[config.mk]
export PLATFORM = ihp-sg13g2
export DESIGN_NAME = coin_dispense_sequencer
export DESIGN_NICKNAME = d
export VERILOG_FILES = /design/src/rtl/servo_pkg.sv /design/src/rtl/seq_dwell_timer.sv /design/src/rtl/coin_dispense_sequencer.sv
export SDC_FILE = /design/constraint.sdc
export NUM_CORES = 1
export LEC_CHECK = 0
export BUFFER_PORTS_ARGS = -buffer_cell sg13g2_buf_2
export CAP_MARGIN = 0
export CORE_AREA = 25 25 157 160
export CTS_BUF_LIST = sg13g2_buf_8
export DETAILED_ROUTE_END_ITERATION = 6
export DIE_AREA = 0 0 182 185
export PLACE_DENSITY_LB_ADDON = 0.05
export SYNTH_ARGS = -nofsm -noshare
export SYNTH_HDL_FRONTEND = slang
export SYNTH_HIERARCHICAL = 1
export SYNTH_SLANG_ARGS = --single-unit
[constraint.sdc]
create_clock -name clk -period 3.1 [get_ports clk]
set_input_delay 0.62 -clock clk [delete_from_list [all_inputs] [get_ports clk]]
set_output_delay 0.62 -clock clk [all_outputs]
set_load 0.1 [all_outputs]
[src/rtl/servo_pkg.sv]
// Shared definitions for the coin-pusher servo sequencer: FSM states, stroke
// direction encodings and a counter-width helper.
package servo_pkg;

   typedef enum logic [2:0] {
      IDLE,
      PUSH_ACK,
      PUSH_WAIT,
      RET_ACK,
      RET_WAIT,
      GAP
   } seq_state_t;

   localparam logic SERVO_BACK  = 1'b1;
   localparam logic SERVO_FRONT = 1'b0;

   // Bits needed to hold (largest count - 1) for a down-counter loaded with N-1.
   function automatic int cnt_width(input int a, input int b, input int c);
      int m;
      m = a;
      if (b > m) m = b;
      if (c > m) m = c;
      return (m < 2) ? 1 : $clog2(m);
   endfunction

endpackage

[src/rtl/seq_dwell_timer.sv]
// Loadable down-counter: load N-1 on entry, count while enabled, expired once
// the count reaches zero (N enabled cycles after the load).
module seq_dwell_timer #(
   parameter int W = 8
) (
   input  logic         clk,
   input  logic         timerStart,
   input  logic         load,
   input  logic [W-1:0] load_val,
   input  logic         en,
   output logic         expired
);

   logic [W-1:0] count;

   // NOTE: sequential state is written with non-blocking assignments so every
   // flop samples pre-edge values regardless of process evaluation order.
   always_ff @(posedge clk or posedge timerStart) begin
      if (timerStart) begin
         count <= '0;
      end else if (load) begin
         count <= load_val;
      end else if (en && (count != '0)) begin
         count <= count - W'(1);
      end
   end

   assign expired = (count == '0);

endmodule

[src/rtl/coin_dispense_sequencer.sv]
// Runs N push/return strokes of the coin-pusher servo per dispense request.
// Optional stroke watchdog enabled by defining SEQ_TIMEOUT_EN.
module coin_dispense_sequencer
   import servo_pkg::*;
#(
   parameter int CNT_W          = 8,
   parameter int GAP_CYCLES     = 5_000_000,
   parameter int ACK_CYCLES     = 16,
   parameter int TIMEOUT_CYCLES = 60_000_000
) (
   input  logic             clk,
   input  logic             timerStart,
   input  logic             req_valid,
   input  logic [CNT_W-1:0] req_count,
   output logic             req_ready,
   output logic [31:0]      servo_ctrl,
   input  logic             servo_back_done,
   input  logic             servo_front_done,
   output logic             busy,
   output logic [CNT_W-1:0] coins_left,
   output logic             coin_pulse,
   output logic             done_pulse,
   output logic             error
);

   localparam int TMR_W = cnt_width(GAP_CYCLES, ACK_CYCLES, TIMEOUT_CYCLES);
   localparam logic [TMR_W-1:0] GAP_LOAD = TMR_W'(GAP_CYCLES - 1);
   localparam logic [TMR_W-1:0] ACK_LOAD = TMR_W'(ACK_CYCLES - 1);

   seq_state_t       state, state_nxt;
   logic             servo_bit, servo_nxt;
   logic [CNT_W-1:0] coins_q, coins_nxt;
   logic             coin_pulse_q, coin_pulse_nxt;
   logic             done_q, done_nxt;
   logic             error_q, error_nxt;
   logic             back_d1, front_d1;

   logic             dwell_load, dwell_en, dwell_expired;
   logic [TMR_W-1:0] dwell_val;

   seq_dwell_timer #(.W(TMR_W)) u_dwell_timer (
      .clk        (clk),
      .timerStart (timerStart),
      .load       (dwell_load),
      .load_val   (dwell_val),
      .en         (dwell_en),
      .expired    (dwell_expired)
   );

`ifdef SEQ_TIMEOUT_EN
   localparam logic [TMR_W-1:0] TIMEOUT_LOAD = TMR_W'(TIMEOUT_CYCLES - 1);

   logic stroke_load, stroke_en, stroke_expired;

   // One watchdog window per stroke: reloaded when each push or return begins.
   assign stroke_en   = (state == PUSH_ACK) || (state == PUSH_WAIT) ||
                        (state == RET_ACK)  || (state == RET_WAIT);
   assign stroke_load = (state_nxt != state) &&
                        ((state_nxt == PUSH_ACK) || (state_nxt == RET_ACK));

   seq_dwell_timer #(.W(TMR_W)) u_stroke_timer (
      .clk        (clk),
      .timerStart (timerStart),
      .load       (stroke_load),
      .load_val   (TIMEOUT_LOAD),
      .en         (stroke_en),
      .expired    (stroke_expired)
   );
`endif

   always_ff @(posedge clk or posedge timerStart) begin
      if (timerStart) begin
         state        <= IDLE;
         servo_bit    <= SERVO_FRONT;
         coins_q      <= '0;
         coin_pulse_q <= 1'b0;
         done_q       <= 1'b0;
         error_q      <= 1'b0;
         back_d1      <= 1'b0;
         front_d1     <= 1'b0;
      end else begin
         state        <= state_nxt;
         servo_bit    <= servo_nxt;
         coins_q      <= coins_nxt;
         coin_pulse_q <= coin_pulse_nxt;
         done_q       <= done_nxt;
         error_q      <= error_nxt;
         back_d1      <= servo_back_done;
         front_d1     <= servo_front_done;
      end
   end

   // NOTE: every output of this block gets a default first, so no path can
   // leave a variable unassigned and infer a latch.
   always_comb begin
      state_nxt      = state;
      servo_nxt      = servo_bit;
      coins_nxt      = coins_q;
      coin_pulse_nxt = 1'b0;
      done_nxt       = 1'b0;
      error_nxt      = error_q;

      case (state)
         IDLE: begin
            if (req_valid) begin
               error_nxt = 1'b0;
               if (req_count == '0) begin
                  done_nxt = 1'b1;
               end else begin
                  coins_nxt = req_count;
                  servo_nxt = SERVO_BACK;
                  state_nxt = PUSH_ACK;
               end
            end
         end
         // A done flag that never visibly drops is taken as a pulse too short to sample.
         PUSH_ACK: begin
            if (!back_d1 || dwell_expired) state_nxt = PUSH_WAIT;
         end
         PUSH_WAIT: begin
            if (back_d1) begin
               servo_nxt = SERVO_FRONT;
               state_nxt = RET_ACK;
            end
         end
         RET_ACK: begin
            if (!front_d1 || dwell_expired) state_nxt = RET_WAIT;
         end
         RET_WAIT: begin
            if (front_d1) begin
               coin_pulse_nxt = 1'b1;
               if (coins_q != '0) coins_nxt = coins_q - CNT_W'(1);
               if (coins_nxt == '0) begin
                  done_nxt  = 1'b1;
                  state_nxt = IDLE;
               end else begin
                  state_nxt = GAP;
               end
            end
         end
         GAP: begin
            if (dwell_expired) begin
               servo_nxt = SERVO_BACK;
               state_nxt = PUSH_ACK;
            end
         end
         default: state_nxt = IDLE;
      endcase

`ifdef SEQ_TIMEOUT_EN
      // Abort retracts the pusher and leaves coins_left reporting the shortfall.
      if (stroke_en && stroke_expired) begin
         state_nxt      = IDLE;
         servo_nxt      = SERVO_FRONT;
         coins_nxt      = coins_q;
         coin_pulse_nxt = 1'b0;
         done_nxt       = 1'b1;
         error_nxt      = 1'b1;
      end
`endif

      dwell_load = (state_nxt != state);
      dwell_val  = (state_nxt == GAP) ? GAP_LOAD : ACK_LOAD;
      dwell_en   = (state == PUSH_ACK) || (state == RET_ACK) || (state == GAP);
   end

   assign req_ready  = (state == IDLE);
   assign busy       = (state != IDLE);
   assign servo_ctrl = {31'b0, servo_bit};
   assign coins_left = coins_q;
   assign coin_pulse = coin_pulse_q;
   assign done_pulse = done_q;
   assign error      = error_q;

endmodule

==> metrics.md <==
| Metric | Value |
|---|---|
| Outcome | complete, no violations |
| Initial core utilization | 29.5% |
| Synth area leader | dfrbpq_1 |
| Top post-synthesis cells by area | dfrbpq_1 40%, o21ai_1 8.1%, buf_1 5.8% |
| Hold Fails Final Rpt | 0 |
| Worst r2r path cells | 11 |
| Max clock buf depth | 2 |
| Buf/Inv on CP | 3 |
| Mapped Avg Cell Area | 14.1 µm² |
| Die Y | about 190 µm |
| Tap cells | 0 |
| WL Metal2 | 5.94 mm |
| N_diodes | 0 |
| Maxcap violations | 0 |
| Worst slew pin tran | between 300 and 400 ps |
| Residual DRC count | 0 |
| Metal4 WL | approximately 49 µm |
| Iteration-0 DRC Markers | between 100 and 150 |
| IO Pins | just under 60 |
| Final min period | around 2100 ps |
| Hpwl dp | between 8 and 9 mm |
| Hold depth | 2 |
| Final hold slack | about 310 ps |
| Max VDD drop | about 4.1 mV |
| Worst endpoint required time | around 3200 ps |
| Power density over the cells | 500 mW/mm² |
| Sequential-to-total area share from yosys stat | 40.1% |
| Die footprint | 0.0337 mm² |
| RSZ-0062 raised after global routing | no |
| Clk slew on worst S/H paths | 30 ps |
| Worst path top cell family by delay | simple AND/OR/NAND/NOR gates |
| Initial antenna violation count | 0 |
| Xor/xnor share of the synthesized area | around 2.0% |
| TritonRoute pass-1 iters | 4 |
| Core Box Area | 0.0174 mm² |
| Post-Route WL | ~11 mm |
| Gpl congestion | about 0.49 |
| Global route overflow | 0 |
| Crit start category | input port |
| Clock Skews | 1.98 ps |
| CTS tree | built |
| Hold Buf Count CTS | 0 |
| Static Leak | about 750 nW |
| Worst skew pair latency | ~170 ps |
| Clock Sinks | 42 |
| Crit Path Max Fanout | 6 |
| Hold path endpoint | u_dwell_timer/count[13]$_DFFE_PP0P_ |
| I/O Buffers | 25 |
| Most used cell, CP | nor4_1 |
| First-pass GRT wire length | approximately 17 mm |
| Max Used Layer | Metal4 |
| WL/cell | 25.0 µm |
| Num rows | 35 |
| Vias in the first global route | approximately 2600 |
| Cell Chain, Critical Path | buf_2, nor4_1, nand2_1, and2_1, nor2b_1, nand4_1, buf_8, buf_1, nor4_1, mux2_1, nand3b_1 |
| TritonCTS Buffers | 9 |
| RR Endpoint | u_dwell_timer/count[9]$_DFFE_PP0P_ |
| Root Driver | buf_8 |
| Largest family of logic cells by synthesized area | simple AND/OR/NAND/NOR gates |
| Via count | 2453 |
| Critical Path AT | between 2000 and 2500 ps |
| Slowest CP cell | nor4_1 |
| Postcts setup bufs | 0 |
| Simple-gate area share of the yosys netlist | 28.4% |
| Mapped cell area | ~0.0051 mm² |
| Share of layout cells above drive strength 1 | 11.4% |
| Period utilization | between 60% and 70% |
| Post_cts resized | 0 |
| CTS H-tree lvls | 3 |
| Vias/cell | between 5 and 6 |
| Count of final max-slew check failures | 0 |
| Layout area overhead | 10.8% |
| Post-synth cell types | 40 |
| Mapped Cells | about 370 |
| Hold Crit Start | u_dwell_timer/count[13]$_DFFE_PP0P_ |
| Flops & latches, synth | 42 |
| Yosys Warn Count | 4 |
| Post-synthesis compound-gate area fraction | approximately 16% |
| Layout Nets | 439 |
| Crit Path Category | input port to register |
| TNS Setup | 0 ps |
| Largest net degree at the start of global routing | 9 |
| Post-synthesis mux area share | ~1.4% |
| Die Wd | approximately 180 µm |
| Internal reg-to-reg setup slack | 1000 ps |
| Final setup fails | 0 |
| Slowest stage delay, CP | around 330 ps |
| Relative slew slack | about 86% |
| Yosys top cell area share | 40.1% |
| Synth Flop Type | dfrbpq_1 |
| Max-fanout violation count | 0 |
| Highest Clock Rate | around 0.47 GHz |
| Critical R2R Launch | u_dwell_timer/count[14]$_DFFE_PP0P_ |
| Worst Setup End Kind | register |
| Hold Path Class | register to register |
| Antenna Nets Post-Route | 0 |
| Total GRT Usage | 4.45% |
| WL Metal3 | 4.75 mm |
## power breakdown
group	internal [W]	switching [W]
logic	0.000400	0.000827
clock network	0.000219	0.000152
registers	0.00108	0.000167
total	0.00170	0.00115
## cell families (layout without fill, tap and decap cells)
group,after synthesis,in the layout
other,2,49
buffers and inverters,70,88
AO/OA/AOI/OAI,86,86
AND/OR/NAND/NOR,154,154
XOR/XNOR,7,7
flip-flops,42,42
multiplexers,4,4
## metal layers
layer	track usage, %	vias up
Metal1	-	1342
Metal2	11.1	1095
Metal3	7.14	16
Metal4	0	0
Metal5	0	-
## cells in the mapped netlist, types with 3 or more instances
cell type / instances
o21ai_1: 46
dfrbpq_1: 42
buf_1: 41
nand2_1: 36
a21oi_1: 21
nor2_1: 20
inv_1: 19
nand3_1: 13
a22oi_1: 12
nor2b_1: 12
nor3_1: 12
nand2b_1: 11
nand4_1: 8
nor4_1: 8
a21o_1: 5
and2_1: 5
or2_1: 5
or4_1: 5
xnor2_1: 5
mux2_1: 4
nand3b_1: 4
and4_1: 3
buf_4: 3
nor4_2: 3
## registers in the layout (all words and copies together), names as in the netlist
| register | cells |
|---|---|
| back_d1 | 1 |
| front_d1 | 1 |
| u_dwell_timer/count | 26 |
| coin_pulse | 1 |
| state | 3 |
| done_pulse | 1 |
| coins_left | 8 |
| servo_bit | 1 |
## worst max-delay path by stage
stage	slack [ps]	start	end	depth (start not counted)
2_1_floorplan	1180	state[0]$_DFF_PP0_	u_dwell_timer/count[24]$_DFFE_PP0P_	12
3_3_place_gp	770	req_count[6]	u_dwell_timer/count[10]$_DFFE_PP0P_	11
3_5_place_dp	720	req_count[6]	u_dwell_timer/count[10]$_DFFE_PP0P_	11
4_1_cts	910	req_count[6]	u_dwell_timer/count[10]$_DFFE_PP0P_	11
5_1_grt	690	u_dwell_timer/count[14]$_DFFE_PP0P_	u_dwell_timer/count[4]$_DFFE_PP0P_	11
6_report	960	req_count[6]	u_dwell_timer/count[10]$_DFFE_PP0P_	11
## worst register-to-register path, stage by stage, from the launching register on
cell	delay [ps]
dfrbpq_1	230
nor3_1	290
and4_1	320
nand2_2	150
inv_2	110
nand2b_1	120
o21ai_1	90
a221oi_1	210
o21ai_1	130
buf_1	180
nand2_1	70
nand3_1	80
## layout make-up
type | count | area (µm²)
Multi-Input combinational cell | 251 | 2460
Tie cell | 49 | 356
Sequential cell | 42 | 2060
Inverter | 21 | 122
Timing Repair Buffer | 52 | 443
Clock buffer | 9 | 212
Fill cell | 1183 | 11700
Clock inverter | 6 | 32.7
## placed cells by master (no fill, tap or decap), types with 5 or more instances in the layout
cell type,synthesis,routed
dfrbpq_1,42,42
tielo,1,45
nand4_1,8,8
nand2_1,36,36
or4_1,5,5
buf_2,2,27
nor3_1,12,12
buf_1,41,24
nand2b_1,11,11
xnor2_1,5,5
and2_1,5,5
a22oi_1,12,12
buf_8,1,10
or2_1,5,5
nor2_1,20,20
nand3_1,13,13
a21o_1,5,5
nor2b_1,12,12
inv_1,19,25
a21oi_1,21,21
nor4_1,8,8
o21ai_1,46,46
## through the flow
stage | cells | instance area (µm²) | total power (W) | setup WS, ps | utilization (%)
3_3_place_gp | 415 | 5440 | 0.00249 | 773 | 31.3
5_1_grt | 430 | 5680 | 0.00304 | 690 | 32.7
3_5_place_dp | 415 | 5440 | 0.00248 | 716 | 31.3
6_report | 430 | 5680 | 0.00284 | 959 | 32.7
4_1_cts | 430 | 5680 | 0.00287 | 909 | 32.7
2_1_floorplan | 412 | 5470 | 0.00225 | 1180 | -
(Power assumes the default switching activity.)
